[src/rtl/elevator_pkg.sv]
// Shared types, default parameters and call-search helper for the SCAN elevator controller.
package elevator_pkg;

   typedef enum logic [2:0] {
      ST_IDLE,
      ST_MOVE_UP,
      ST_MOVE_DOWN,
      ST_DOOR_OPEN,
      ST_HALT_WEIGHT,
      ST_RESCUE
   } state_t;

   localparam int MAX_FLOORS       = 16;
   localparam int DEF_NUM_FLOORS   = 8;
   localparam int DEF_FLOOR_W      = 4;
   localparam int DEF_TICK_DIV     = 25000000;
   localparam int DEF_TRAVEL_TICKS = 1;
   localparam int DEF_DOOR_TICKS   = 3;

   // True when any call lies strictly above (above=1) or strictly below (above=0) the given floor.
   function automatic logic calls_beyond(input logic [MAX_FLOORS-1:0] calls,
                                         input int                    floor,
                                         input logic                  above);
      logic [MAX_FLOORS-1:0] mask;
      for (int i = 0; i < MAX_FLOORS; i++) begin
         mask[i] = above ? (i > floor) : (i < floor);
      end
      return |(calls & mask);
   endfunction

endpackage

[src/rtl/elevator_tick_gen.sv]
// Free-running prescaler: one-clk tick every TICK_DIV clocks, counting from reset.
module elevator_tick_gen
   import elevator_pkg::*;
#(
   parameter int TICK_DIV = DEF_TICK_DIV
) (
   input  logic clk,
   input  logic reset,
   output logic tick
);

   localparam int            CW   = $clog2(TICK_DIV);
   localparam logic [CW-1:0] LAST = CW'(TICK_DIV - 1);

   logic [CW-1:0] count_reg;

   // Count 0..TICK_DIV-1 and wrap; never resynchronised by anything but reset.
   always_ff @(posedge clk or posedge reset) begin
      if (reset) begin
         count_reg <= '0;
      end else if (count_reg == LAST) begin
         count_reg <= '0;
      end else begin
         count_reg <= count_reg + 1'b1;
      end
   end

   assign tick = (count_reg == LAST);

endmodule

[src/rtl/elevator_scan_ctrl.sv]
// SCAN-ordered elevator controller with timed door, over-weight hold and rescue override.
module elevator_scan_ctrl
   import elevator_pkg::*;
#(
   parameter int NUM_FLOORS   = DEF_NUM_FLOORS,
   parameter int FLOOR_W      = DEF_FLOOR_W,
   parameter int TICK_DIV     = DEF_TICK_DIV,
   parameter int TRAVEL_TICKS = DEF_TRAVEL_TICKS,
   parameter int DOOR_TICKS   = DEF_DOOR_TICKS
) (
   input  logic                  clk,
   input  logic                  reset,
   input  logic                  on,
   input  logic                  req_valid,
   input  logic [FLOOR_W-1:0]    req_floor,
   input  logic                  over_weight,
   input  logic                  rescue,
   output logic [FLOOR_W-1:0]    current_floor,
   output logic [NUM_FLOORS-1:0] pending,
   output logic                  up,
   output logic                  down,
   output logic                  open_door,
   output logic                  weight_alert,
   output logic                  responce_rescue
);

   localparam int                 TW          = $clog2(TRAVEL_TICKS + 1);
   localparam int                 DW          = $clog2(DOOR_TICKS + 1);
   localparam logic [TW-1:0]      TRAVEL_LAST = TW'(TRAVEL_TICKS - 1);
   localparam logic [DW-1:0]      DOOR_LAST   = DW'(DOOR_TICKS - 1);
   localparam logic [FLOOR_W-1:0] TOP_FLOOR   = FLOOR_W'(NUM_FLOORS - 1);

   state_t                  state_reg, state_next;
   logic [FLOOR_W-1:0]      floor_reg, floor_next;
   logic [NUM_FLOORS-1:0]   pending_reg, pending_next;
   logic                    dir_up_reg, dir_up_next;
   logic [TW-1:0]           travel_reg, travel_next;
   logic [DW-1:0]           door_reg, door_next;
   logic                    up_reg, down_reg, open_reg, weight_reg, rescue_reg;

   logic                    tick;
   logic [FLOOR_W-1:0]      floor_above, floor_below;
   logic [NUM_FLOORS-1:0]   cur_hot, above_hot, below_hot, req_hot;
   logic [NUM_FLOORS-1:0]   set_mask, clr_mask;
   logic                    req_ok, req_here, here_called, call_ahead, call_behind;

   elevator_tick_gen #(
      .TICK_DIV (TICK_DIV)
   ) u_tick_gen (
      .clk   (clk),
      .reset (reset),
      .tick  (tick)
   );

   // Neighbouring floors saturate at the shaft ends so the position can never wrap.
   assign floor_above = (floor_reg == TOP_FLOOR) ? floor_reg : floor_reg + 1'b1;
   assign floor_below = (floor_reg == '0)        ? floor_reg : floor_reg - 1'b1;

   // One-hot floor decodes; an out-of-range req_floor matches no bit and is dropped.
   generate
      for (genvar gi = 0; gi < NUM_FLOORS; gi++) begin : g_floor_dec
         assign cur_hot[gi]   = (floor_reg   == FLOOR_W'(gi));
         assign above_hot[gi] = (floor_above == FLOOR_W'(gi));
         assign below_hot[gi] = (floor_below == FLOOR_W'(gi));
         assign req_hot[gi]   = (req_floor   == FLOOR_W'(gi));
      end
   endgenerate

   // Requests are blocked when disabled, in rescue, or when rescue is being entered this clk.
   assign req_ok      = req_valid && on && (state_reg != ST_RESCUE) && !rescue;
   assign req_here    = req_ok && (req_floor == floor_reg);
   assign here_called = |(pending_reg & cur_hot);
   assign call_ahead  = calls_beyond(MAX_FLOORS'(pending_reg), int'(floor_reg), dir_up_reg);
   assign call_behind = calls_beyond(MAX_FLOORS'(pending_reg), int'(floor_reg), !dir_up_reg);

   // Next-state, position, timer and call-vector logic; rescue overrides everything at the end.
   always_comb begin
      state_next  = state_reg;
      floor_next  = floor_reg;
      dir_up_next = dir_up_reg;
      travel_next = travel_reg;
      door_next   = door_reg;
      set_mask    = req_ok ? req_hot : '0;
      clr_mask    = '0;

      case (state_reg)
         ST_IDLE: begin
            if (on) begin
               if (over_weight) begin
                  state_next = ST_HALT_WEIGHT;
               end else if (here_called) begin
                  state_next = ST_DOOR_OPEN;
                  clr_mask   = cur_hot;
                  door_next  = '0;
               end else if (call_ahead) begin
                  state_next  = dir_up_reg ? ST_MOVE_UP : ST_MOVE_DOWN;
                  travel_next = '0;
               end else if (call_behind) begin
                  dir_up_next = !dir_up_reg;
                  state_next  = dir_up_reg ? ST_MOVE_DOWN : ST_MOVE_UP;
                  travel_next = '0;
               end
            end
         end
         ST_MOVE_UP: begin
            if (tick) begin
               if (travel_reg == TRAVEL_LAST) begin
                  travel_next = '0;
                  floor_next  = floor_above;
                  if (|(pending_reg & above_hot)) begin
                     state_next = ST_DOOR_OPEN;
                     clr_mask   = above_hot;
                     door_next  = '0;
                  end else if (floor_reg == TOP_FLOOR) begin
                     // Nothing left to reach at the top: park instead of pushing on the end stop.
                     state_next = ST_IDLE;
                  end
               end else begin
                  travel_next = travel_reg + 1'b1;
               end
            end
         end
         ST_MOVE_DOWN: begin
            if (tick) begin
               if (travel_reg == TRAVEL_LAST) begin
                  travel_next = '0;
                  floor_next  = floor_below;
                  if (|(pending_reg & below_hot)) begin
                     state_next = ST_DOOR_OPEN;
                     clr_mask   = below_hot;
                     door_next  = '0;
                  end else if (floor_reg == '0) begin
                     state_next = ST_IDLE;
                  end
               end else begin
                  travel_next = travel_reg + 1'b1;
               end
            end
         end
         ST_DOOR_OPEN: begin
            // A call for the floor we are standing at is absorbed by the open door.
            if (req_here) begin
               set_mask = '0;
            end
            if (over_weight) begin
               state_next = ST_HALT_WEIGHT;
            end else if (req_here) begin
               door_next = '0;
            end else if (tick) begin
               if (door_reg == DOOR_LAST) begin
                  state_next = ST_IDLE;
                  door_next  = '0;
               end else begin
                  door_next = door_reg + 1'b1;
               end
            end
         end
         ST_HALT_WEIGHT: begin
            if (req_here) begin
               set_mask = '0;
            end
            if (!over_weight) begin
               state_next = ST_DOOR_OPEN;
               door_next  = '0;
            end
         end
         ST_RESCUE: begin
            if (!rescue) begin
               state_next  = ST_IDLE;
               travel_next = '0;
               door_next   = '0;
            end
         end
         default: begin
            state_next = ST_IDLE;
         end
      endcase

      // Clearing a bit on door opening wins over a same-cycle request for that floor.
      pending_next = (pending_reg | set_mask) & ~clr_mask;

      if (rescue) begin
         state_next   = ST_RESCUE;
         pending_next = '0;
         floor_next   = floor_reg;
         dir_up_next  = dir_up_reg;
         travel_next  = '0;
         door_next    = '0;
      end
   end

   // FSM state register.
   always_ff @(posedge clk or posedge reset) begin
      if (reset) begin
         state_reg <= ST_IDLE;
      end else begin
         state_reg <= state_next;
      end
   end

   // Position, call vector, direction and timers.
   always_ff @(posedge clk or posedge reset) begin
      if (reset) begin
         floor_reg   <= '0;
         pending_reg <= '0;
         dir_up_reg  <= 1'b1;
         travel_reg  <= '0;
         door_reg    <= '0;
      end else begin
         floor_reg   <= floor_next;
         pending_reg <= pending_next;
         dir_up_reg  <= dir_up_next;
         travel_reg  <= travel_next;
         door_reg    <= door_next;
      end
   end

   // Status flags registered from the upcoming state so they line up with it.
   always_ff @(posedge clk or posedge reset) begin
      if (reset) begin
         up_reg     <= 1'b0;
         down_reg   <= 1'b0;
         open_reg   <= 1'b0;
         weight_reg <= 1'b0;
         rescue_reg <= 1'b0;
      end else begin
         up_reg     <= (state_next == ST_MOVE_UP);
         down_reg   <= (state_next == ST_MOVE_DOWN);
         open_reg   <= (state_next == ST_DOOR_OPEN) || (state_next == ST_HALT_WEIGHT);
         weight_reg <= (state_next == ST_HALT_WEIGHT);
         rescue_reg <= (state_next == ST_RESCUE);
      end
   end

   assign current_floor   = floor_reg;
   assign pending         = pending_reg;
   assign up              = up_reg;
   assign down            = down_reg;
   assign open_door       = open_reg;
   assign weight_alert    = weight_reg;
   assign responce_rescue = rescue_reg;

endmodule

[config.mk]
export PLATFORM = asap7
export DESIGN_NAME = elevator_scan_ctrl
export DESIGN_NICKNAME = d
export VERILOG_FILES = /design/src/rtl/elevator_pkg.sv /design/src/rtl/elevator_tick_gen.sv /design/src/rtl/elevator_scan_ctrl.sv
export SDC_FILE = /design/constraint.sdc
export NUM_CORES = 1
export LEC_CHECK = 0
export ABC_AREA = 1
export BUFFER_PORTS_ARGS = -buffer_cell BUFx4_ASAP7_75t_R
export CORE_ASPECT_RATIO = 1.4
export CORE_MARGIN = 1
export CORE_UTILIZATION = 35
export CORNER = BC
export CTS_BUF_LIST = BUFx8_ASAP7_75t_R
export DETAILED_ROUTE_END_ITERATION = 8
export PLACE_DENSITY = 0.6
export SLEW_MARGIN = 20
export SYNTH_ARGS = -nofsm -noshare
export SYNTH_HDL_FRONTEND = slang
export SYNTH_SLANG_ARGS = --single-unit
[constraint.sdc]
# times in ps, capacitances in fF
create_clock -name clk -period 380 [get_ports clk]
set_input_delay 76 -clock clk [delete_from_list [all_inputs] [get_ports clk]]
set_output_delay 76 -clock clk [all_outputs]
set_load 1 [all_outputs]
# Word level (Yosys, flattened, before mapping)
# Cells that the tools add are included.
# op_classes
n_addsub	5
magnitude_cmp	30
n_eq_ne	61
mux	101
bitwise	12
reduce_logical	26
# ops
cell	count
$mux 8	13
$eq 4x3->1 const B	16
$mux 3	19
$mux 1	40
$ne 3x3->1 const B	13
$mux 2	17
$and 8x16->16	2
$and 8x8->8	4
$eq 4x2->1 const B	8
$gt 4x4->1 const A	8
$reduce_or 16->1	2
$lt 4x4->1 const A	7
$add 25x1->25 const B	1
$eq 25x25->1 const B	1
$mux 25	1
$mux 4	6
$pmux 8 s3	1
$reduce_or 8->1	3
$eq 4x1->1 const B	4
$gt 3x4->1 const A	4
$logic_not 4->1	4
$lt 3x4->1 const A	4
$pmux 3 s5	1
$reduce_and 13->1	1
other kinds (32)	55
# word_totals
ff_bits	49
elab_cells	247

# Depth between registers and ports, before layout
# Gate-level depths: netlist of run 1.
# logic_depth
ltp_word	13
ltp_mapped	15
ltp_nobuf	14

# Cells and area by module
# Synthesis of run 1 repeated with hierarchy kept, for this count alone.
# unflattened
cells_unflattened	541
hier_area_um2	66.791
# by_module_without_submodules
module	n_inst	cells_each	area_each_um2
elevator_scan_ctrl	1	344	39.701
elevator_tick_gen	1	197	27.090

# Least setup slack after synthesis of run 1
# OpenSTA, ideal clock, no wires.
# synth_path
kind	register -> register
start	reg u_tick_gen.count_reg[0]
end	reg u_tick_gen.count_reg[15]
setup_ps	14.7
t_arrival_ps	232.8
required_time_ps	365.3
slack_ps	132.5
path_stages_with_launch	13
period_less_slack_ps	247.5
path_cell_list	DFFASRHQNx1 NOR2x2 AND3x1 BUFx3 NAND2x1 NOR2x1 NAND2x1 NOR2x1 AND3x4 NAND2x2 INVx2 NAND2x1 XOR2x2
# synth_between
elab_chain_cells	2
word_cells_on_any_way	3
classes_between	1 x add/sub; 1 x eq/ne; 1 x mux
# synth_lines
item	line_no	text
start: declaration	elevator_tick_gen.sv:15	logic [CW-1:0] count_reg;
start signal: assignment	elevator_tick_gen.sv:24	count_reg <= count_reg + 1'b1;
$add 25x1->25 or $eq 25x25->1 (tied branches)	elevator_tick_gen.sv:24, elevator_tick_gen.sv:21	
$mux 25 *	elevator_tick_gen.sv:21	end else if (count_reg == LAST) begin
# Every way passes the cells marked *; elsewhere a longest branch is shown, timed or not.
# A chain may end at the register's enable or synchronous reset.

# Worst setup path after layout of run 1
# layout_path
start	reg floor_reg[3], in the netlist current_floor[3]
end	reg up_reg, in the netlist up
# layout_between
elab_chain_cells	12
word_cells_on_any_way	120
classes_between	2 x add/sub; 30 x order compare; 23 x eq/ne; 51 x mux; 5 x bitwise; 9 x reduce/logical
# layout_lines
item	line_no	text
start: declaration	elevator_scan_ctrl.sv:34	logic [FLOOR_W-1:0] floor_reg, floor_next;
start signal: assignment	elevator_scan_ctrl.sv:210	floor_reg <= floor_next;
$lt 1x4->1, or another cell as far along	elevator_pkg.sv:26	mask[i] = above ? (i > floor) : (i < floor);
$mux 1	elevator_pkg.sv:26	
$and 8x16->16	elevator_pkg.sv:28	return |(calls & mask);
$reduce_or 16->1	elevator_pkg.sv:28	
$mux 3	elevator_scan_ctrl.sv:98	end else if (call_behind) begin
$mux 3	elevator_scan_ctrl.sv:95	end else if (call_ahead) begin
$mux 3	elevator_scan_ctrl.sv:91	end else if (here_called) begin
$mux 3	elevator_scan_ctrl.sv:89	if (over_weight) begin
$mux 3	elevator_scan_ctrl.sv:88	if (on) begin
$pmux 3 s5 *	elevator_scan_ctrl.sv:86	case (state_reg)
$mux 3 *	elevator_scan_ctrl.sv:182	if (rescue) begin
via state_next[0]	elevator_scan_ctrl.sv:33	state_t state_reg, state_next;
$eq 3x1->1 *	elevator_scan_ctrl.sv:227	up_reg <= (state_next == ST_MOVE_UP);
end signal: assignment	elevator_scan_ctrl.sv:227	
end: declaration	elevator_scan_ctrl.sv:39	logic up_reg, down_reg, open_reg, weight_reg, rescue_reg;
# The timed path passes the listed nets; every way through them passes the cells marked *.

==> flow_summary_export.csv, run 1 <==
group,metric,value,unit
status,outcome,"complete, no violations",
drt,vias,4270,
clocking,holdBufCountCts,0,
grt,use_m2,0.132,
floorplanning,core_area,170,µm²
synthesis,ys_seq_area_frac,0.303,
hold_path,holdPathStages,1,
grt,grt_util_m4,0.0105,
critical_path,critical_path_class,"flip-flop to flip-flop",
place,globalplace.congestion,0.577,
floorplanning,io_pins,27,
cells_and_area,drive_gt1_frac,0.237,
grt,busiest_layer,"M3",
drt,drt_iter0_markers,97,
floorplanning,rows,57,
critical_path,crit_path_start_kind,"flip-flop",
pwr,powerDensity,4740,mW/mm²
critical_path,r2r_start,"current_floor[3]",
grt,overflow,0,
synthesis,synth_ff_type,"DFFASRHQNx1",
floorplanning,initial_core_util,0.355,
synthesis,synthTopCellsByCount,"INVx1 (79), NOR2x1 (50), DFFASRHQNx1 (48)",
clocking,cts_setup_buffers,0,
drt,wl_per_cell,1.95,µm
pwr,p_leak,38.4,nW
pwr,ir_drop,2.63,mV
place,placed_area,67.2,µm²
critical_path,reg2reg_slack,83,ps
clocking,cts_max_path_buffers,2,
hold_path,whs_endpoint,"door_reg[1]",
cells_and_area,fin_nets,571,
critical_path,reg2reg_depth,13,
drt,antenna_left,0,
timing,finalHoldViolCount,0,
critical_path,critPathArrivalTime,323,ps
timing,tightestPinTransition,110,ps
place,dp.cells,668,
critical_path,crit_fanout,8,
place,numPortBuffers,26,
timing,final-setup-viol-count,0,
synthesis,postSynth.asyncResetShare,1.00,
cells_and_area,final_cell_count_no_fill,676,
synthesis,synth_area_per_cell,0.123,µm²
clocking,clk_pin_slew,14,ps
place,hpwl,1.10,mm
drt,finalWirelength,1.32,mm
cells_and_area,fin_util,0.403,
floorplanning,die_y,17.5,µm
grt,grt_pass1_vias,4166,
grt,globalRoutem3Util,0.186,
critical_path,end_kind,"flip-flop",
cells_and_area,diodes,0,
synthesis,synthesis.area,60.1,µm²
clocking,htreeDepth,2,
job,maxCapViolCount,0,
grt,grt_start_max_net_pins,35,
cells_and_area,syn2layout_area_growth,13.7,%
critical_path,cp.required,406,ps
drt,avgViaCountPerCell,6.32,
pwr,power,0.000324,W
cells_and_area,fin_area,68.4,µm²
timing,fin_crit_sh,0.782,
drt,drc_errors,0,
critical_path,r2r-end,"up",
synthesis,synth_area_leaders,"DFFASRHQNx1 (30%), NOR2x1 (7.3%), AND3x1 (6.3%)",
drt,drt-pass1-iter-count,3,
synthesis,synth.distinct_cells,39,
clocking,cts-buffers-inserted,5,
clocking,cts.sinks,48,
timing,rsz0062_at_grt,"false",
synthesis,synthesis.instances,487,
timing,relSlewSlack,0.657,
synthesis,synth_top_cell_by_area,"DFFASRHQNx1",
synthesis,synth_warnings,1,
floorplanning,dieArea,229,µm²
hold_path,min-delay-start,"door_reg[1]",
synthesis,yosysMostFrequentCell,"INVx1",
clocking,cts-root-buf,"BUFx8",
clocking,cts_tree,"built",
timing,clock.fmax,3.37,GHz
timing,skew,2.87,ps
synthesis,ys_seq_elements,48,
hold_path,hp-class,"flip-flop to flip-flop",
synthesis,synth_top_cell_area_share,0.303,
clocking,insertion_delay,39,ps
timing,tns,0,ps
timing,final.min_clock_period,297,ps
clocking,ctsResizeCount,0,
grt,grt_pass1_wl,2.10,mm
timing,finalMaxSlewViolations,0,
grt,gr-usage-all-layers,0.0731,
cells_and_area,largest_reg_flops,25,
floorplanning,die_w,13.1,µm
where the power goes:
| part | internal, W | total [W] | switching [W] | leakage (nW) |
|---|---|---|---|---|
| Combinational | 0.0000214 | 0.0000584 | 0.0000370 | 32.3 |
| Sequential | 0.000118 | 0.000121 | 0.00000317 | 5.02 |
| Clock | 0.0000751 | 0.000144 | 0.0000693 | 1.04 |
| Total | 0.000215 | 0.000324 | 0.000109 | 38.4 |
cells in the final DEF (no fill, tap or decap), types with 2 or more instances in the layout:
cell type | Yosys | routed
AND2x2 | 15 | 15
AND2x4 | 3 | 3
AND3x1 | 43 | 43
AND4x1 | 4 | 4
AO21x1 | 28 | 28
AO22x1 | 2 | 2
AOI211x1 | 3 | 3
AOI21x1 | 28 | 28
AOI221x1 | 4 | 4
BUFx3 | 2 | 4
BUFx4 | 0 | 26
BUFx8 | 0 | 6
DFFASRHQNx1 | 48 | 48
INVx1 | 79 | 79
INVx2 | 11 | 11
INVx5 | 3 | 4
NAND2x1 | 39 | 39
NAND2x2 | 11 | 11
NAND3x1 | 6 | 6
NOR2x1 | 50 | 50
NOR2x2 | 12 | 12
NOR3x1 | 5 | 5
OA211x2 | 5 | 5
OA21x2 | 16 | 16
OAI21x1 | 28 | 28
OR2x2 | 3 | 3
OR4x1 | 8 | 8
OR5x1 | 2 | 2
TIEHIx1 | 1 | 48
XNOR2x2 | 4 | 4
XOR2x2 | 9 | 9
logic make-up after synthesis:
| logic type | synth area share |
|---|---|
| xor gates and xnor gates | 0.0347 |
| and+or+nand+nor | 0.345 |
| AOI/OAI and AO/OA | 0.220 |
| other | 0.000727 |
| DFF | 0.303 |
| buffers and inverters | 0.0972 |
worst max-delay path: stages, from the launching register on:
cell and delay (ps):
DFFASRHQNx1 81, NAND2x2 39, NOR2x2 25, NAND2x2 17
NAND2x1 9, OAI21x1 11, NOR2x1 10, NAND2x1 12
OAI21x1 13, AOI21x1 12, OAI21x1 14, NAND2x2 19
NAND2x2 9, NOR2x2 7
how the worst max path moves through the flow:
stage	from	to	slack (ps)	cells after the start
floorplan	u_tick_gen.count_reg[0]	u_tick_gen.count_reg[15]	133	12
global placement	rescue	up	85	13
detailed placement	rescue	up	83	13
CTS	current_floor[3]	up	83	13
global route	current_floor[3]	up	72	13
finish	current_floor[3]	up	83	13
stage by stage:
| step | hold slack, ps | worst slack (ps) |
|---|---|---|
| 6_report | 39.9 | 83.0 |
| 4_1_cts | 40.1 | 83.2 |
| 3_3_place_gp | 39.5 | 84.7 |
| 5_1_grt | 41.3 | 71.7 |
| 3_5_place_dp | 39.9 | 83.0 |
| 2_1_floorplan | 38.3 | 133 |
layout make-up:
type	count	area, µm²
tie	48	2.10
clock inverter	2	0.175
multi-input combinational	334	36.0
inverter	94	4.49
tap	114	3.32
fill	880	101
timing repair buffer	30	3.00
clock buffer	6	1.05
sequential	48	18.2
layer usage:
| layer | vias up | wire [µm] |
|---|---|---|
| M1 | 1680 | - |
| M2 | 2407 | 417 |
| M3 | 151 | 820 |
| M4 | 32 | 49 |
| M5 | 0 | 31 |
| M6 | 0 | 0 |
| M7 | - | 0 |
Power figures use the tool's default switching activity.
==> inputs of run 2 (changes only) <==
==> constraint.sdc (replaced) <==
# times in ps, capacitances in fF
create_clock -name clk -period 300 [get_ports clk]
set_input_delay 60 -clock clk [delete_from_list [all_inputs] [get_ports clk]]
set_output_delay 60 -clock clk [all_outputs]
set_load 1 [all_outputs]
==> flow_summary_export.csv, run 2 (synthesized netlist as in run 1, its figures left out) <==
group,metric,value,unit
status,outcome,"complete, no violations",
floorplanning,core_area,170,µm²
drt,drc_errors,0,
floorplanning,io_pins,27,
grt,grt_pass1_wl,2.13,mm
cells_and_area,syn2layout_area_growth,14.8,%
timing,skew,2.78,ps
critical_path,path_buf_inv,2,
cells_and_area,regArea,18.2,µm²
floorplanning,die_y,17.5,µm
timing,final.min_clock_period,280,ps
place,numPortBuffers,26,
clocking,cts_max_path_buffers,2,
clocking,clk_pin_slew,15,ps
clocking,cts_setup_buffers,0,
pwr,ir_drop,3.24,mV
critical_path,crit_fanout,8,
floorplanning,dieArea,229,µm²
timing,tns,0,ps
pwr,p_int,0.000256,W
timing,finalMaxSlewViolations,0,
drt,wl_per_cell,1.99,µm
clocking,htreeDepth,2,
cells_and_area,largest_reg_flops,25,
cells_and_area,fin_nets,580,
grt,grt_pass1_vias,4282,
cells_and_area,layout_common_cells,"INVx1 (80), NOR2x1 (50), DFFASRHQNx1 (48), TIEHIx1 (48), AND3x1 (43)",
timing,tightestPinTransition,93.4,ps
grt,grt_start_max_net_pins,37,
critical_path,critPathTopFamily,"simple AND/OR/NAND/NOR gates",
timing,final-setup-viol-count,0,
drt,drt_iter0_markers,106,
pwr,p_leak,39.4,nW
place,dp_slack,24.9,ps
drt,vias,4352,
floorplanning,initial_core_util,0.355,
critical_path,r2r_start,"current_floor[3]",
critical_path,critPathArrivalTime,306,ps
job,maxCapViolCount,0,
clocking,insertion_delay,38,ps
timing,clock.fmax,3.57,GHz
drt,antenna_left,0,
timing,rsz0062_at_grt,"false",
critical_path,crit_path_start_kind,"flip-flop",
timing,fin_ws,19.6,ps
cells_and_area,drive_gt1_frac,0.246,
cells_and_area,layout_commonest_cell,"INVx1",
cells_and_area,multiInputGateArea,36.0,µm²
place,placed_area,68.1,µm²
pwr,pwr-share-clk,0.410,
place,hpwl,1.14,mm
pwr,power.switching,0.000133,W
clocking,cts-root-buf,"BUFx8",
clocking,cts.sinks,48,
clocking,ctsResizeCount,0,
cells_and_area,n_fill_cell,889,
hold_path,min-delay-start,"rescue",
grt,gr-usage-all-layers,0.0744,
cells_and_area,diodes,0,
critical_path,critPathSlowestCell,"DFFASRHQNx1",
timing,fin_crit_sh,0.935,
critical_path,max_stage_delay,64,ps
clocking,cts-buffers-inserted,5,
clocking,cts_tree,"built",
timing,finalHoldViolCount,0,
place,globalplace.congestion,0.597,
clocking,holdBufCountCts,0,
critical_path,startpoint,"current_floor[3]",
critical_path,end_kind,"flip-flop",
critical_path,crit_path_cell_trace,"BUFx3 -> AND2x4 -> AND2x4 -> INVx1 -> OAI21x1 -> NOR3x2 -> NOR2x2 -> NAND2x2 -> NAND2x2 -> NOR2x2 -> NAND2x2 -> NAND2x2 -> NOR2x2",
critical_path,critical_path_class,"flip-flop to flip-flop",
pwr,switching_share,0.341,
floorplanning,rows,57,
critical_path,cp_common_cell,"NAND2x2",
pwr,p_comb_frac,0.196,
grt,overflow,0,
pwr,powerDensity,5620,mW/mm²
timing,relSlewSlack,0.708,
drt,finalWirelength,1.36,mm
floorplanning,die_w,13.1,µm
critical_path,cp.required,326,ps
cells_and_area,fin_area,69.0,µm²
pwr,power.share.sequential,0.394,
hold_path,hp-class,"primary input to flip-flop",
drt,drt-pass1-iter-count,4,
drt,avgViaCountPerCell,6.36,
-- run 2: cell count changes in the layout (fill, tap and decap cells not counted) --
cell    before  now
INVx2       11   12
BUFx8        6    5
INVx1       79   80
BUFx6f       0    2
INVx5        4    3
INVx3        1    0
BUFx3        4   11
-- run 2: power by group through the flow --
stage               clock network (W)  logic (W)  registers (W)
CTS                          0.000162  0.0000762       0.000153
detailed placement                  0  0.0000761       0.000157
global placement                    0  0.0000755       0.000157
global route                 0.000169  0.0000799       0.000153
floorplan                           0  0.0000590       0.000156
finish                       0.000159  0.0000762       0.000153
-- run 2: final timing paths --
path / endpoint / slack, ps / cells past startpoint
worst max-delay path: up / 20 / 13
worst min-delay path: responce_rescue / 33 / 1
worst max register to register: up / 20 / 13
worst min register to register: door_reg[1] / 40 / 1
max in group asynchronous: current_floor[0] / 190 / 3
min in group asynchronous: responce_rescue / 45 / 2
-- run 2: worst reg2reg max path, stage by stage, from the launching register on --
cell and delay, ps:
DFFASRHQNx1 64, BUFx3 28, AND2x4 21, AND2x4 19, INVx1 11, OAI21x1 16, NOR3x2 20, NOR2x2 15
NAND2x2 14, NAND2x2 15, NOR2x2 11, NAND2x2 17, NAND2x2 10, NOR2x2 7
-- run 2: metal layers --
metal | GRT usage | routed length (µm) | up-vias | share of wire
M1 | - | - | 1697 | -
M2 | 0.139 | 424 | 2401 | 0.31
M3 | 0.181 | 805 | 206 | 0.59
M4 | 0.00992 | 68 | 48 | 0.050
M5 | 0.0251 | 62 | 0 | 0.046
M6 | 0 | 0 | 0 | 0
M7 | 0 | 0 | - | 0
-- run 2: layout make-up --
| type | instances | share of cell area |
|---|---|---|
| clock buffers | 5 | 0.0127 |
| clock inverters | 2 | 0.00148 |
| inverters | 94 | 0.0650 |
| multi-input cells | 334 | 0.522 |
| flip-flops and latches | 48 | 0.264 |
| well taps | 114 | 0.0482 |
| tie cells | 48 | 0.0304 |
| repair buffers | 39 | 0.0566 |
-- run 2: metrics by stage --
| stage | hold WS [ps] | utilization | cells | total power [W] |
|---|---|---|---|---|
| 6_report | 33.1 | 0.407 | 684 | 0.000388 |
| 5_1_grt | 32.3 | 0.407 | 684 | 0.000402 |
| 2_1_floorplan | 38.3 | - | 534 | 0.000215 |
| 4_1_cts | 32.8 | 0.407 | 684 | 0.000392 |
| 3_5_place_dp | 39.7 | 0.401 | 677 | 0.000233 |
| 3_3_place_gp | 39.5 | 0.401 | 677 | 0.000232 |
==> inputs of run 3 (changes only) <==
--- a/config.mk
+++ b/config.mk
@@ -13,8 +13,11 @@
 export CORNER = BC
 export CTS_BUF_LIST = BUFx8_ASAP7_75t_R
 export DETAILED_ROUTE_END_ITERATION = 8
+export HOLD_SLACK_MARGIN = 5.0
 export PLACE_DENSITY = 0.6
 export SLEW_MARGIN = 20
 export SYNTH_ARGS = -nofsm -noshare
 export SYNTH_HDL_FRONTEND = slang
+export SYNTH_HIERARCHICAL = 1
+export SYNTH_MINIMUM_KEEP_SIZE = 0
 export SYNTH_SLANG_ARGS = --single-unit
==> flow_summary_export.csv, run 3 <==
group,metric,value,unit
synthesis,ys_seq_area_frac,0.272,
synthesis,synthTopCellsByCount,"NOR2x1 (74), INVx1 (70), NAND2x1 (70)",
floorplanning,rows,60,
synthesis,synth_area_per_cell,0.123,µm²
timing,final.min_clock_period,287,ps
critical_path,critical_path_class,"flip-flop to flip-flop",
hold_path,hp-class,"primary input to flip-flop",
critical_path,crit_path_start_kind,"flip-flop",
critical_path,critPathArrivalTime,318,ps
floorplanning,io_pins,27,
timing,skew,3.33,ps
grt,overflow,0,
clocking,cts-buffers-inserted,5,
pwr,ir_drop,2.79,mV
drt,antenna_left,0,
place,globalplace.congestion,0.558,
clocking,holdBufCountCts,0,
job,maxCapViolCount,0,
clocking,cts_max_path_buffers,2,
clocking,cts_setup_buffers,0,
pwr,pwr-share-clk,0.438,
place,hpwl,1.23,mm
synthesis,ys_seq_elements,48,
synthesis,synth_top_cell_area_share,0.272,
critical_path,reg2reg_depth,12,
floorplanning,initial_core_util,0.355,
timing,final-setup-viol-count,0,
cells_and_area,syn2layout_area_growth,13.7,%
clocking,clk_pin_slew,17,ps
floorplanning,die_w,13.7,µm
synthesis,synth.distinct_cells,38,
cells_and_area,layout_common_cells,"NOR2x1 (74), INVx1 (70), NAND2x1 (70)",
drt,drt_iter0_markers,79,
drt,vias,4795,
grt,grt_pass1_wl,2.33,mm
grt,grt_start_max_net_pins,26,
drt,wl_per_cell,1.99,µm
critical_path,reg2reg_slack,13,ps
status,outcome,"complete, no violations",
synthesis,synthesis.area,66.8,µm²
synthesis,synthesis.instances,541,
pwr,power.share.sequential,0.374,
timing,finalHoldViolCount,0,
grt,gr-usage-all-layers,0.0733,
drt,drt-pass1-iter-count,3,
critical_path,cp.required,331,ps
timing,clock.fmax,3.48,GHz
floorplanning,core_area,188,µm²
synthesis,postSynth.asyncResetShare,1.00,
critical_path,startpoint,"u_tick_gen/count_reg[19]",
pwr,switching_share,0.343,
synthesis,synth_top_cell_by_area,"DFFASRHQNx1",
clocking,htreeDepth,2,
critical_path,r2r_start,"u_tick_gen/count_reg[19]",
cells_and_area,diodes,0,
timing,holdWs,33.7,ps
drt,drc_errors,0,
timing,rsz0062_at_grt,"false",
cells_and_area,fin_nets,636,
clocking,cts_tree,"built",
drt,finalWirelength,1.49,mm
floorplanning,die_y,18.3,µm
cells_and_area,layout_commonest_cell,"NOR2x1",
clocking,insertion_delay,39,ps
critical_path,r2r-end,"up",
critical_path,crit_fanout,10,
pwr,p_int,0.000267,W
synthesis,synth_area_leaders,"DFFASRHQNx1 (27%), NOR2x1 (9.7%), NAND2x1 (9.2%)",
clocking,cts.sinks,48,
floorplanning,dieArea,251,µm²
timing,fin_crit_sh,0.957,
cells_and_area,n_fill_cell,963,
drt,avgViaCountPerCell,6.42,
timing,tightestPinTransition,161,ps
synthesis,synth_ff_type,"DFFASRHQNx1",
place,numPortBuffers,26,
synthesis,synth_warnings,33,
critical_path,critPathCapture,"up",
clocking,ctsResizeCount,0,
timing,relSlewSlack,0.498,
pwr,power.switching,0.000140,W
pwr,powerDensity,5360,mW/mm²
timing,tns,0,ps
cells_and_area,largest_reg_flops,25,
grt,grt_pass1_vias,4535,
cells_and_area,drive_gt1_frac,0.255,
pwr,p_leak,43.4,nW
clocking,cts-root-buf,"BUFx8",
pwr,p_comb_frac,0.189,
timing,finalMaxSlewViolations,0,
pwr,power,0.000407,W
critical_path,end_kind,"flip-flop",
synthesis,yosysMostFrequentCell,"NOR2x1",
[run 3: cell types whose count changed in the layout (fill, tap and decap cells not counted), moves of 6 or more]
cell	previous run	this run
XOR2x2	9	15
BUFx3	11	20
AND3x1	43	24
NOR2x1	50	74
NAND3x1	6	16
NOR2x2	12	23
NAND2x1	39	70
INVx1	80	70
[run 3: layer usage]
| layer | vias up | routed length (µm) | GRT usage |
|---|---|---|---|
| M7 | - | 0 | 0 |
| M6 | 0 | 0 | 0 |
| M5 | 0 | 27 | 0.0155 |
| M4 | 21 | 83 | 0.0101 |
| M3 | 213 | 883 | 0.178 |
| M2 | 2706 | 494 | 0.145 |
| M1 | 1855 | - | - |
[run 3: how the worst min path moves through the flow]
stage                       startpoint  cells after the start  slack, ps                       to
2_1_floorplan  u_tick_gen/count_reg[0]                      0         40  u_tick_gen/count_reg[0]
3_3_place_gp   u_tick_gen/count_reg[0]                      0         41  u_tick_gen/count_reg[0]
3_5_place_dp   u_tick_gen/count_reg[0]                      0         42  u_tick_gen/count_reg[0]
4_1_cts                         rescue                      1         33          responce_rescue
5_1_grt                         rescue                      1         32          responce_rescue
6_report                        rescue                      1         34          responce_rescue
[run 3: power by group through the flow]
stage | registers, W | clock network, W | logic [W]
global route | 0.000152 | 0.000189 | 0.0000802
CTS | 0.000152 | 0.000184 | 0.0000767
finish | 0.000152 | 0.000178 | 0.0000767
detailed placement | 0.000156 | 0 | 0.0000765
floorplan | 0.000153 | 0 | 0.0000633
global placement | 0.000156 | 0 | 0.0000763
[run 3: per-stage QoR]
step / setup WS, ps / util / area (µm²) / std cells
floorplan: 39.3 / - / 68.8 / 587
global placement: 20.9 / 0.397 / 74.8 / 739
detailed placement: 20.9 / 0.397 / 74.8 / 739
CTS: 17.5 / 0.404 / 75.9 / 747
global route: 4.18 / 0.404 / 75.9 / 747
finish: 12.8 / 0.404 / 75.9 / 747
[run 3: cell families (layout without fill, tap and decap cells)]
| family | count (synthesis) | count (layout) | synth area share |
|---|---|---|---|
| other | 2 | 48 | 0.00131 |
| XOR/XNOR | 18 | 18 | 0.0437 |
| buffers and inverters | 99 | 139 | 0.0906 |
| AND/OR/NAND/NOR | 260 | 260 | 0.399 |
| flip-flops | 48 | 48 | 0.272 |
| AO/OA/AOI/OAI | 114 | 114 | 0.193 |
[run 3: critical path, stage by stage (launching register included)]
cell         delay (ps)
DFFASRHQNx1          55
NOR2x1               22
NAND2x1              19
INVx1                10
AND4x1               45
INVx1                25
AO21x1               22
OAI21x1              10
NAND2x1               8
NOR2x1               11
OAI21x1              15
AOI21x1              18
NOR3x1               12
[run 3: area by class of cell]
cell class                      count  area [µm²]  share of cell area
Tie cell                           48        2.10              0.0277
Timing Repair Buffer               46        4.40              0.0580
Tap cell                          120        3.50              0.0461
Multi-Input combinational cell    392        42.5               0.559
Inverter                           85        4.10              0.0540
Clock inverter                      2       0.117             0.00154
Sequential cell                    48        18.2               0.240
Clock buffer                        6        1.05              0.0138
